<file path="src/rtl/load_store_unit.sv">
// Load/store unit bridging RISC-V byte/half/word requests onto a word-wide data memory.
// Sub-word stores are handled as read-modify-write; malformed requests never reach memory.
module load_store_unit #(
  parameter int unsigned MEM_WORDS = 64
) (
  input  logic        clk,
  input  logic        rst_n,
  input  logic        req_valid,
  output logic        req_ready,
  input  logic        req_we,
  input  logic [2:0]  req_funct3,
  input  logic [31:0] req_addr,
  input  logic [31:0] req_wdata,
  output logic        resp_valid,
  input  logic        resp_ready,
  output logic [31:0] resp_rdata,
  output logic        resp_err,
  output logic        mem_we,
  output logic [31:0] mem_addr,
  output logic [31:0] mem_wd,
  output logic [2:0]  mem_funct3,
  input  logic [31:0] mem_rdata
);

  typedef enum logic [1:0] {IDLE, READ, WRITE, RESP} state_t;

  state_t      state_q, state_d;
  logic [31:0] addr_q, addr_d;
  logic        we_q, we_d;
  logic [2:0]  funct3_q, funct3_d;
  logic [31:0] wdata_q, wdata_d;
  logic        req_ready_q, req_ready_d;
  logic        resp_valid_q, resp_valid_d;
  logic [31:0] resp_rdata_q, resp_rdata_d;
  logic        resp_err_q, resp_err_d;
  logic        mem_we_q, mem_we_d;
  logic [31:0] mem_addr_q, mem_addr_d;
  logic [31:0] mem_wd_q, mem_wd_d;
  logic        req_err;

  function automatic logic [31:0] load_extract(input logic [31:0] word,
                                               input logic [1:0]  lane,
                                               input logic [2:0]  f3);
    logic [7:0]  b;
    logic [15:0] h;
    logic [31:0] res;
    b = word[{lane, 3'b000} +: 8];
    h = lane[1] ? word[31:16] : word[15:0];
    case (f3)
      3'b000:  res = {{24{b[7]}}, b};
      3'b001:  res = {{16{h[15]}}, h};
      3'b100:  res = {24'h0, b};
      3'b101:  res = {16'h0, h};
      default: res = word;
    endcase
    return res;
  endfunction

  function automatic logic [31:0] store_merge(input logic [31:0] word,
                                              input logic [1:0]  lane,
                                              input logic [2:0]  f3,
                                              input logic [31:0] wd);
    logic [31:0] res;
    res = word;
    case (f3)
      3'b000: res[{lane, 3'b000} +: 8] = wd[7:0];
      3'b001: begin
        if (lane[1]) res[31:16] = wd[15:0];
        else         res[15:0]  = wd[15:0];
      end
      default: res = wd;
    endcase
    return res;
  endfunction

  always_comb begin
    req_err = 1'b0;
    if (req_we) begin
      if (req_funct3 > 3'b010) req_err = 1'b1;
    end else if (req_funct3 == 3'b011 || req_funct3 == 3'b110 || req_funct3 == 3'b111) begin
      req_err = 1'b1;
    end
    if (req_funct3[1:0] == 2'b01 && req_addr[0])          req_err = 1'b1;
    if (req_funct3[1:0] == 2'b10 && req_addr[1:0] != 2'b00) req_err = 1'b1;
    if ({2'b00, req_addr[31:2]} >= MEM_WORDS)             req_err = 1'b1;
  end

  always_comb begin
    state_d      = state_q;
    addr_d       = addr_q;
    we_d         = we_q;
    funct3_d     = funct3_q;
    wdata_d      = wdata_q;
    req_ready_d  = req_ready_q;
    resp_valid_d = resp_valid_q;
    resp_rdata_d = resp_rdata_q;
    resp_err_d   = resp_err_q;
    mem_we_d     = mem_we_q;
    mem_addr_d   = mem_addr_q;
    mem_wd_d     = mem_wd_q;
    case (state_q)
      IDLE: begin
        if (req_valid) begin
          addr_d      = req_addr;
          we_d        = req_we;
          funct3_d    = req_funct3;
          wdata_d     = req_wdata;
          req_ready_d = 1'b0;
          if (req_err) begin
            state_d      = RESP;
            resp_valid_d = 1'b1;
            resp_err_d   = 1'b1;
            resp_rdata_d = '0;
          end else if (req_we && req_funct3 == 3'b010) begin
            state_d    = WRITE;
            mem_we_d   = 1'b1;
            mem_addr_d = {req_addr[31:2], 2'b00};
            mem_wd_d   = req_wdata;
          end else begin
            state_d    = READ;
            mem_addr_d = {req_addr[31:2], 2'b00};
          end
        end
      end
      READ: begin
        // Outputs are registered, so the merged store word is formed from mem_rdata here
        // and presented during WRITE without a separate capture register.
        if (we_q) begin
          state_d  = WRITE;
          mem_we_d = 1'b1;
          mem_wd_d = store_merge(mem_rdata, addr_q[1:0], funct3_q, wdata_q);
        end else begin
          state_d      = RESP;
          mem_addr_d   = '0;
          resp_valid_d = 1'b1;
          resp_err_d   = 1'b0;
          resp_rdata_d = load_extract(mem_rdata, addr_q[1:0], funct3_q);
        end
      end
      WRITE: begin
        state_d      = RESP;
        mem_we_d     = 1'b0;
        mem_addr_d   = '0;
        mem_wd_d     = '0;
        resp_valid_d = 1'b1;
        resp_err_d   = 1'b0;
        resp_rdata_d = '0;
      end
      RESP: begin
        if (resp_ready) begin
          state_d      = IDLE;
          req_ready_d  = 1'b1;
          resp_valid_d = 1'b0;
          resp_err_d   = 1'b0;
          resp_rdata_d = '0;
        end
      end
      default: begin
        state_d     = IDLE;
        req_ready_d = 1'b1;
      end
    endcase
  end

  always_ff @(posedge clk or negedge rst_n) begin
    if (!rst_n) begin
      state_q      <= IDLE;
      addr_q       <= '0;
      we_q         <= 1'b0;
      funct3_q     <= '0;
      wdata_q      <= '0;
      req_ready_q  <= 1'b1;
      resp_valid_q <= 1'b0;
      resp_rdata_q <= '0;
      resp_err_q   <= 1'b0;
      mem_we_q     <= 1'b0;
      mem_addr_q   <= '0;
      mem_wd_q     <= '0;
    end else begin
      state_q      <= state_d;
      addr_q       <= addr_d;
      we_q         <= we_d;
      funct3_q     <= funct3_d;
      wdata_q      <= wdata_d;
      req_ready_q  <= req_ready_d;
      resp_valid_q <= resp_valid_d;
      resp_rdata_q <= resp_rdata_d;
      resp_err_q   <= resp_err_d;
      mem_we_q     <= mem_we_d;
      mem_addr_q   <= mem_addr_d;
      mem_wd_q     <= mem_wd_d;
    end
  end

  assign req_ready  = req_ready_q;
  assign resp_valid = resp_valid_q;
  assign resp_rdata = resp_rdata_q;
  assign resp_err   = resp_err_q;
  assign mem_we     = mem_we_q;
  assign mem_addr   = mem_addr_q;
  assign mem_wd     = mem_wd_q;
  assign mem_funct3 = 3'b010;

endmodule
</file>
<file path="config.mk">
export PLATFORM = asap7
export DESIGN_NAME = load_store_unit
export DESIGN_NICKNAME = d
export VERILOG_FILES = /design/src/rtl/load_store_unit.sv
export SDC_FILE = /design/constraint.sdc
export NUM_CORES = 1
export LEC_CHECK = 0
export BUFFER_PORTS_ARGS = -buffer_cell BUFx2_ASAP7_75t_R
export CAP_MARGIN = 5
export CORE_UTILIZATION = 40
export CORNER = WC
export DETAILED_ROUTE_END_ITERATION = 16
export PLACE_DENSITY = 0.63
export SLEW_MARGIN = 0
export SYNTH_ARGS = -nofsm -noshare
export SYNTH_HDL_FRONTEND = slang
export SYNTH_SLANG_ARGS = --single-unit
</file>
<file path="constraint.sdc">
# times in ps, capacitances in fF
create_clock -name clk -period 1360 [get_ports clk]
set_input_delay 272 -clock clk [delete_from_list [all_inputs] [get_ports clk]]
set_output_delay 272 -clock clk [all_outputs]
set_load 1 [all_outputs]
</file>
==> impl_metrics.csv, run 1 <==
group,metric,value,unit
outcome,status,"finished clean",
clock_tree,numClockSinks,138,
setup_path,r2r_slack,622,ps
sta,max_freq,1292,MHz
floorplanning,die_h,19.80,µm
final_layout,antenna_cells,0,
sta,setup_viol,0,
setup_path,timing.rr.end,"mem_wd[25]",
setup_path,r2r_cells,7,
clock_tree,cts_hold_buf,0,
setup_path,start_kind,"input port",
grt,grt_pass1_wl,5140,µm
worst_hold_path,hp-class,"flop to flop",
clock_tree,clockBufferDepth,2,
synth,ys_seq_area_frac,0.4129,
pwr,ir_worst_vdd,0.001615,V
sta,slew_headroom,0.1694,
drt,wirelength,3445,µm
setup_path,path_max_fanout,35,
placed_design,port_buffers,201,
synth,synth_cell_types,36,
clock_tree,cts_setup_buffers,0,
placed_design,gp_congestion,0.5694,
pwr,leakage,1417,nW
setup_path,rr_startpoint,"state_q[1]",
clock_tree,clk_pin_slew,24,ps
final_layout,final_common_cell,"BUFx2",
final_layout,layout_common_cells,"212 x BUFx2, 139 x TIEHIx1, 138 x DFFASRHQNx1",
drt,dr.pass1.iters,5,
drt,dr_wl_m3,1576,µm
clock_tree,cts_buffers,17,
synth,ys.flop_type,"DFFASRHQNx1",
sta,tns,0,ps
pwr,cellPowerDensity,3971,nW/µm²
synth,syn_inst,920,
drt,routed_via_density,7.447,
final_layout,fillers,1751,
synth,ys_warn_count,1,
sta,grt_setup_unrepaired,"false",
clock_tree,clock-root-buffer,"BUFx4",
grt,grt_start_max_net_pins,71,
worst_hold_path,whs_endpoint,"mem_addr[22]",
sta,finalHoldViolCount,0,
clock_tree,insertion_delay,125,ps
drt,post_drt_wl_per_cell,2.546,µm
job,cap_violations,0,
floorplanning,die_x,19.80,µm
placed_design,place_hpwl,2536,µm
setup_path,end_kind,"flop",
worst_hold_path,hold_depth,2,
clock_tree,cts_resized,0,
drt,m4WireLength,409,µm
final_layout,drive_above_1_share,0.3295,
final_layout,syn2layout_area_growth,19.32,%
sta,period_needed,773.9,ps
synth,ys_seq_elements,138,
drt,top_layer,"M5",
grt,overflow,0,
final_layout,nets,1315,
floorplanning,rows,65,
synth,synth_area_per_cell,0.1377,µm²
floorplanning,start_util,0.4064,
synth,synth_area,126.7,µm²
sta,min_period_over_period,0.5690,
pwr,finalPower,0.6003,mW
floorplanning,core_area,311.8,µm²
drt,dr_total_vias,10076,
grt,grt_pass1_vias,9005,
grt,grtUsageTotal,0.1066,
setup_path,arrival,878,ps
drt,antenna_left,0,
sta,finalMaxSlewViolations,0,
setup_path,cp.required,1464,ps
drt,drtIter0Drc,289,
floorplanning,die_area,391.9,µm²
drt,drc,0,
synth,async_flop_share,1.000,
drt,wl_m2,1297,µm
setup_path,critical_path_class,"input port to flop",
floorplanning,ios,207,
clock_tree,tritoncts,"done",
clock_tree,htree_levels,4,
sta,tightest_slew,265.8,ps
sta,skew,8.369,ps
worst_hold_path,min_from,"mem_addr[22]",
-- cell type report --
| cell class | instances | area, µm² | area share |
|---|---|---|---|
| Sequential cell | 138 | 52.31 | 0.3460 |
| Tap cell | 130 | 3.791 | 0.02507 |
| Inverter | 137 | 6.007 | 0.03973 |
| Tie cell | 143 | 6.255 | 0.04137 |
| Multi-Input combinational cell | 558 | 62.02 | 0.4103 |
| Timing Repair Buffer | 216 | 15.92 | 0.1053 |
| Clock inverter | 12 | 1.123 | 0.007426 |
| Clock buffer | 19 | 3.747 | 0.02479 |
-- cells by family after synthesis --
logic type	Yosys count	share of synthesized area
compound gates	364	0.3488
xor+xnor	1	0.001266
buf+inv	222	0.09689
flops	138	0.4129
other cells	2	0.0006904
simple gates	193	0.1395
-- synthesized netlist by cell type, drive strengths merged, types with 3 or more instances --
library cell,n,area [µm²]
OAI21,33,3.849
AO222,3,0.5249
AND3,37,3.237
OAI22,8,1.166
AND2,16,1.400
OR5,4,0.4666
OA222,5,0.8748
AND4,16,1.633
AO21,132,11.55
OA211,6,0.6998
AO211,32,7.465
DFFASRHQN,138,52.31
OR3,3,0.2624
NAND2,48,4.257
NOR2,50,4.374
INV,137,5.992
AOI22,3,0.4374
AOI21,5,0.5832
OR4,14,1.429
BUF,85,6.284
OA21,74,7.552
OA31,14,3.062
AO221,15,2.187
AO22,7,0.9185
AO32,25,2.916
-- power breakdown --
part	total [mW]	internal, mW	switching, mW
clock	0.0898	0.0487	0.0410
combinational	0.339	0.162	0.176
sequential	0.171	0.140	0.0308
-- flip-flops by register name, indices dropped and copies added (netlist names) --
name,flops
addr_q,2
mem_addr,30
state_q,2
funct3_q,3
resp_err,1
resp_valid,1
wdata_q,32
req_ready,1
resp_rdata,32
we_q,1
mem_wd,32
mem_we,1
-- routing by layer --
layer / GRT usage / vias to the layer above
M1: - / 3642
M2: 0.2610 / 5576
M3: 0.1986 / 712
M4: 0.03244 / 146
M5: 0.03252 / 0
M6: 0 / 0
M7: 0 / -
-- how the worst max path moves through the flow --
stage | from | endpoint | slack (ps) | cells after the start
after floorplan | req_addr[30] | resp_rdata[4] | 697 | 7
after global placement | req_addr[30] | resp_rdata[31] | 476 | 8
after detailed placement | req_addr[30] | resp_rdata[23] | 473 | 8
after CTS | req_addr[30] | resp_rdata[23] | 591 | 8
after global routing | req_addr[30] | resp_rdata[23] | 576 | 8
final | req_addr[30] | resp_rdata[23] | 586 | 8
-- stage by stage --
step	setup WS (ps)	hold slack (ps)	utilization	instances	area (µm²)
after floorplan	696.5	81.18	-	1061	132.9
after global placement	475.6	92.41	0.4693	1322	146.3
after detailed placement	473.1	92.21	0.4693	1322	146.3
after CTS	590.6	93.00	0.4849	1353	151.2
after global routing	575.7	96.59	0.4849	1353	151.2
final	586.1	91.96	0.4849	1353	151.2
-- worst max-delay path, cell delays in order --
cell and delay, ps:
BUFx2 23, OR4x1 58, OR5x1 89, OR4x1 63, BUFx2 86, NAND2x2 126, BUFx2 115, OAI21x1 28
(Power assumes the default switching activity.)
==> run 2, diff against run 1 <==
==> constraint.sdc (replaced) <==
# times in ps, capacitances in fF
create_clock -name clk -period 770 [get_ports clk]
set_input_delay 154 -clock clk [delete_from_list [all_inputs] [get_ports clk]]
set_output_delay 154 -clock clk [all_outputs]
set_load 1 [all_outputs]
==> run 2 against run 1 <==
  * Wire length grew 1.7%
  * Final cell count grew 0.44%
  * Final area grew 0.35%
  * Count of clock-buffer cells in the layout grew 1
  * Sequential power grew 77%
  * Hold slack lost 44 ps
  * Utilization grew 0.17 points
  * Register-to-register slack lost 450 ps
  * Sequential cell count is the same
  * Non-clock buffer count grew 5
  * Highest routed layer unchanged
==> impl_metrics.csv, run 2 (synthesized netlist as in run 1, its figures left out) <==
group,metric,value,unit
clock_tree,cts_buffers,17,
sta,max_freq,1662,MHz
setup_path,cp.required,862,ps
final_layout,layout_common_cells,"216 x BUFx2, 139 x TIEHIx1, 138 x DFFASRHQNx1",
floorplanning,start_util,0.4064,
sta,grt_setup_unrepaired,"false",
sta,tns,0,ps
pwr,leakage,1421,nW
clock_tree,numClockSinks,138,
final_layout,antenna_cells,0,
setup_path,critical_path_class,"flop to flop",
clock_tree,clockBufferDepth,2,
clock_tree,insertion_delay,127,ps
outcome,status,"finished clean",
drt,dr.pass1.iters,4,
sta,skew,9.526,ps
setup_path,r2r_cells,6,
clock_tree,htree_levels,4,
final_layout,syn2layout_area_growth,19.74,%
grt,grtUsageTotal,0.1063,
worst_hold_path,hp-class,"input port to flop",
worst_hold_path,whs_endpoint,"resp_valid",
clock_tree,clk_pin_slew,23,ps
setup_path,r2r_slack,168,ps
setup_path,arrival,694,ps
final_layout,final_common_cell,"BUFx2",
placed_design,placed_cells,1327,
drt,wirelength,3502,µm
floorplanning,rows,65,
sta,whs,48.20,ps
placed_design,gp_congestion,0.5733,
clock_tree,clock-root-buffer,"BUFx4",
setup_path,rr_startpoint,"state_q[1]",
sta,tightest_slew,271.4,ps
drt,drc,0,
pwr,ir_worst_vdd,0.002717,V
drt,drtIter0Drc,251,
floorplanning,die_area,391.9,µm²
floorplanning,ios,207,
drt,routed_via_density,7.552,
final_layout,fillers,1759,
worst_hold_path,min_from,"resp_ready",
drt,dr_total_vias,10263,
clock_tree,tritoncts,"done",
worst_hold_path,hold_depth,2,
placed_design,place_hpwl,2573,µm
final_layout,drive_above_1_share,0.3328,
setup_path,end_kind,"flop",
clock_tree,cts_resized,0,
grt,grt_pass1_vias,8909,
floorplanning,die_x,19.80,µm
grt,overflow,0,
drt,post_drt_wl_per_cell,2.577,µm
sta,min_period_over_period,0.7814,
floorplanning,core_area,311.8,µm²
job,cap_violations,0,
drt,antenna_left,0,
final_layout,nets,1320,
placed_design,port_buffers,201,
clock_tree,cts_hold_buf,0,
final_layout,fin_cells,1359,
floorplanning,die_h,19.80,µm
clock_tree,cts_setup_buffers,0,
sta,finalMaxSlewViolations,0,
sta,setup_viol,0,
sta,finalHoldViolCount,0,
grt,grt_pass1_wl,5099,µm
sta,period_needed,601.7,ps
setup_path,start_kind,"flop",
sta,slew_headroom,0.1519,
setup_path,path_max_fanout,27,
grt,grt_start_max_net_pins,93,
setup_path,timing.rr.end,"mem_wd[0]",
pwr,cellPowerDensity,6990,nW/µm²
[run 2: cell types whose count changed in the layout (fill, tap and decap cells not counted), sizes merged]
cell     change
CKINVDC      +1
INV          -1
BUF          +6
[run 2: routing by layer]
layer  track usage  vias up  wire (µm)
M1               -     3653          -
M2          0.2560     5737       1328
M3          0.2010      717       1622
M4         0.03204      156        386
M5         0.03336        0        164
M6               0        0          0
M7               0        -          0
[run 2: final cells by class]
class | count | area, µm² | area share
Inverter | 137 | 6.007 | 0.03960
Multi-Input combinational cell | 558 | 62.02 | 0.4088
Clock inverter | 12 | 1.327 | 0.008746
Clock buffer | 20 | 3.689 | 0.02432
Tap cell | 130 | 3.791 | 0.02499
Timing Repair Buffer | 221 | 16.30 | 0.1074
Tie cell | 143 | 6.255 | 0.04123
Sequential cell | 138 | 52.31 | 0.3448
[run 2: worst max path at each step]
stage / start / end / cells after the start
floorplan: req_addr[30] / resp_rdata[4] / 7
global route: state_q[1] / mem_wd[0] / 6
detailed placement: req_addr[30] / mem_we / 8
finish: state_q[1] / mem_wd[0] / 6
global placement: req_addr[30] / mem_we / 8
CTS: state_q[1] / mem_wd[14] / 6
[run 2: critical path: stages (launching register included)]
cell and delay (ps):
DFFASRHQNx1 90, BUFx2 104, AND3x1 65, OR2x2 86
BUFx2 107, AO211x2 64, OA21x2 33
[run 2: where the power goes]
| group | leakage, nW | internal (mW) | switching (mW) |
|---|---|---|---|
| combinational | 1020 | 0.288 | 0.313 |
| clock | 93.2 | 0.0837 | 0.0722 |
| sequential | 304 | 0.247 | 0.0550 |
[run 2: metrics by stage]
step,area [µm²],utilization,setup WS [ps],total power [mW]
after floorplan,132.9,-,224.5,0.7980
after global placement,146.7,0.4705,126.7,0.8984
after detailed placement,146.7,0.4705,122.9,0.9037
after CTS,151.7,0.4866,174.6,1.060
after global routing,151.7,0.4866,158.9,1.098
final,151.7,0.4866,168.3,1.060
==> run 3, diff against run 2 <==
--- a/config.mk
+++ b/config.mk
@@ -5,12 +5,13 @@
 export SDC_FILE = /design/constraint.sdc
 export NUM_CORES = 1
 export LEC_CHECK = 0
+export ABC_AREA = 1
 export BUFFER_PORTS_ARGS = -buffer_cell BUFx2_ASAP7_75t_R
 export CAP_MARGIN = 5
 export CORE_UTILIZATION = 40
 export CORNER = WC
 export DETAILED_ROUTE_END_ITERATION = 16
-export PLACE_DENSITY = 0.63
+export PLACE_DENSITY = 0.65
 export SLEW_MARGIN = 0
 export SYNTH_ARGS = -nofsm -noshare
 export SYNTH_HDL_FRONTEND = slang
==> constraint.sdc (replaced) <==
# times in ps, capacitances in fF
create_clock -name clk -period 480 [get_ports clk]
set_input_delay 96 -clock clk [delete_from_list [all_inputs] [get_ports clk]]
set_output_delay 96 -clock clk [all_outputs]
set_load 1 [all_outputs]
==> run 3 against run 2 <==
  * Global-route usage down 0.36 points
  * Final area grew 7.4%
  * Sequential share of layout area shrank 2.4 points
  * Sequential power is 49% higher
  * Clock skew shrank 1.1 ps
  * Critical path type unchanged
  * Highest routed layer unchanged
==> impl_metrics.csv, run 3 <==
group,metric,value,unit
sta,period_needed,467.5,ps
synth,synth-compound-area-share,0.3138,
grt,overflow,0,
pwr,combPwrFrac,0.601,
final_layout,drive_above_1_share,0.3061,
synth,synth_comb_area_leader,"compound AO/OA/AOI/OAI gates",
synth,ys_warn_count,1,
synth,yosysTopAreaCellShare,0.4024,
pwr,netSwitchingPower,0.8498,mW
setup_path,cp_slowest_stage_delay,100,ps
clock_tree,clockBufferDepth,2,
grt,grt_pass1_vias,9450,
grt,grt_use_m2,0.2419,
floorplanning,ios,207,
synth,synthTopCellsByArea,"DFFASRHQNx1 40%, OAI21x1 12%, AO21x1 6.5%, NOR2x1 6.1%, NAND2x1 5.9%",
clock_tree,tritoncts,"done",
grt,grtUsageTotal,0.1027,
synth,ys_top_cells_by_count,"144 x INVx1, 139 x OAI21x1, 138 x DFFASRHQNx1",
floorplanning,rows,66,
sta,max_freq,2139,MHz
sta,slew_headroom,0.2513,
drt,drtIter0Drc,204,
worst_hold_path,min_from,"req_funct3[1]",
clock_tree,clock-root-buffer,"BUFx4",
sta,tns,0,ps
pwr,ir_worst_vdd,0.006273,V
placed_design,port_buffers,201,
sta,finalHoldViolCount,0,
pwr,clock_power_share,0.149,
setup_path,worstPathCellList,"BUFx6f -> AND2x2 -> AO21x1 -> NAND2x1 -> NAND2x1 -> AOI21x1 -> BUFx6f -> AO21x1 -> OAI21x1",
drt,post_drt_wl_per_cell,2.204,µm
setup_path,arrival,558,ps
synth,synth_simple_gate_area_frac,0.1901,
drt,antenna_left,0,
final_layout,syn2layout_area_growth,25.31,%
drt,dr.pass1.iters,4,
final_layout,antenna_cells,0,
clock_tree,insertion_delay,130,ps
pwr,p_sw_frac,0.4697,
pwr,seq_power_share,0.250,
setup_path,rr_startpoint,"addr_q[1]",
setup_path,crit_slowest_cell,"DFFASRHQNx1",
drt,dr_total_vias,10321,
clock_tree,numClockSinks,138,
drt,routed_via_density,6.759,
floorplanning,core_area,320.4,µm²
setup_path,end_kind,"flop",
sta,setup_viol,0,
synth,ys_seq_area_frac,0.4024,
grt,grt_util_m3,0.1962,
clock_tree,clk_pin_slew,24,ps
synth,synth_largest_area_cell,"DFFASRHQNx1",
placed_design,gp_congestion,0.5948,
final_layout,final_area,162.9,µm²
grt,grt_pass1_wl,5147,µm
final_layout,nets,1486,
clock_tree,cts_buffers,17,
setup_path,cp.required,571,ps
floorplanning,die_area,401.1,µm²
sta,grt_setup_unrepaired,"false",
placed_design,place_hpwl,2629,µm
job,cap_violations,0,
grt,busiest_layer,"M2",
synth,synth_xor_xnor_area_share,0,
grt,m4_usage,0.03629,
pwr,leakage,1623,nW
sta,skew,8.452,ps
setup_path,path_max_fanout,31,
synth,synth_fa_ha_area_frac,0,
floorplanning,start_util,0.4057,
worst_hold_path,hp-class,"input port to flop",
grt,grt_start_max_net_pins,47,
setup_path,critical_path_class,"flop to flop",
synth,synth_area_per_cell,0.1304,µm²
drt,drc,0,
sta,whs,15.46,ps
setup_path,start_kind,"flop",
setup_path,critPathLaunch,"addr_q[1]",
synth,synth_area,130.0,µm²
final_layout,layout_common_cells,"272 x BUFx2, 140 x INVx1, 139 x OAI21x1, 139 x TIEHIx1, 138 x DFFASRHQNx1",
synth,ys_seq_elements,138,
clock_tree,htree_levels,4,
floorplanning,die_x,20.03,µm
synth,async_flop_share,1.000,
sta,finalMaxSlewViolations,0,
floorplanning,die_h,20.03,µm
synth,yosysMostFrequentCell,"INVx1",
final_layout,final_common_cell,"BUFx2",
synth,ys.flop_type,"DFFASRHQNx1",
placed_design,dpl_cell_area,153.7,µm²
synth,syn_inst,997,
sta,min_period_over_period,0.9740,
synth,synth_cell_types,31,
sta,tightest_slew,239.6,ps
pwr,p_int,0.9578,mW
outcome,status,"finished clean",
drt,wirelength,3366,µm
pwr,cellPowerDensity,11100,nW/µm²
## run 3: cell types whose count changed in the layout (fill, tap and decap cells not counted), moves of 25 or more
cell / before / now
OA21x2: 74 / 18
BUFx2: 216 / 272
AO32x1: 25 / 0
AO211x2: 32 / 0
AOI21x1: 5 / 48
AND2x2: 16 / 52
OAI21x1: 33 / 139
NAND2x1: 47 / 86
AO21x1: 132 / 97
NOR2x1: 50 / 89
AOI22x1: 3 / 32
## run 3: repair_timing
| action | 4_1_cts | 5_1_grt |
|---|---|---|
| endpoints found under the hold margin | 100 | 8 |
| hold buffers | 40 | 7 |
| setup buffers | 0 | 1 |
| resized for setup | 0 | 8 |
| endpoints found under the setup margin | 0 | 66 |
## run 3: logic make-up after synthesis
| kind of cell | Yosys count |
|---|---|
| AND/OR/NAND/NOR | 277 |
| flip-flops | 138 |
| buffers and inverters | 219 |
| other | 2 |
| AO/OA/AOI/OAI | 361 |
## run 3: layout make-up
| class | count | area [µm²] |
|---|---|---|
| clock inverter | 10 | 1.181 |
| timing repair buffer | 297 | 22.91 |
| sequential | 138 | 52.31 |
| inverter | 147 | 6.546 |
| multi-input combinational | 638 | 65.64 |
| clock buffer | 22 | 4.228 |
| tie | 143 | 6.255 |
| fill | 1750 | 157.5 |
| tap | 132 | 3.849 |
## run 3: through the flow
stage	instances	worst slack [ps]	utilization	power, mW
2_1_floorplan	1138	17.60	-	1.315
3_3_place_gp	1447	9.086	0.4796	1.521
3_5_place_dp	1447	6.070	0.4796	1.529
4_1_cts	1519	1.673	0.5056	1.805
5_1_grt	1527	1.058	0.5084	1.885
6_report	1527	12.50	0.5084	1.809
## run 3: critical path: cells and delay by family (launching register included)
kind                   cells  cell delay [ps]
AO/OA/AOI/OAI              4              121
AND/OR/NAND/NOR            3              102
buffers and inverters      2              101
flip-flops                 1              100
## run 3: metal layers
layer / vias to the layer above / wire (µm)
M1: 3875 / -
M2: 5650 / 1276
M3: 679 / 1582
M4: 117 / 385
M5: 0 / 122
M6: 0 / 0
M7: - / 0
## run 3: power by group through the flow
stage          logic (mW)  clock network (mW)  registers [mW]
2_1_floorplan       0.873                   0           0.441
3_3_place_gp         1.07                   0           0.456
3_5_place_dp         1.07                   0           0.456
4_1_cts              1.08               0.273           0.451
5_1_grt              1.15               0.283           0.457
6_report             1.09               0.270           0.452
## run 3: worst paths after layout
path / to / slack, ps / depth (start not counted)
worst max-delay path: resp_rdata[20] / 12 / 9
worst min-delay path: funct3_q[1] / 15 / 2
worst max register to register: resp_rdata[20] / 12 / 9
worst min register to register: resp_rdata[5] / 82 / 1
max in group asynchronous: mem_addr[26] / 307 / 4
min in group asynchronous: wdata_q[26] / 21 / 3
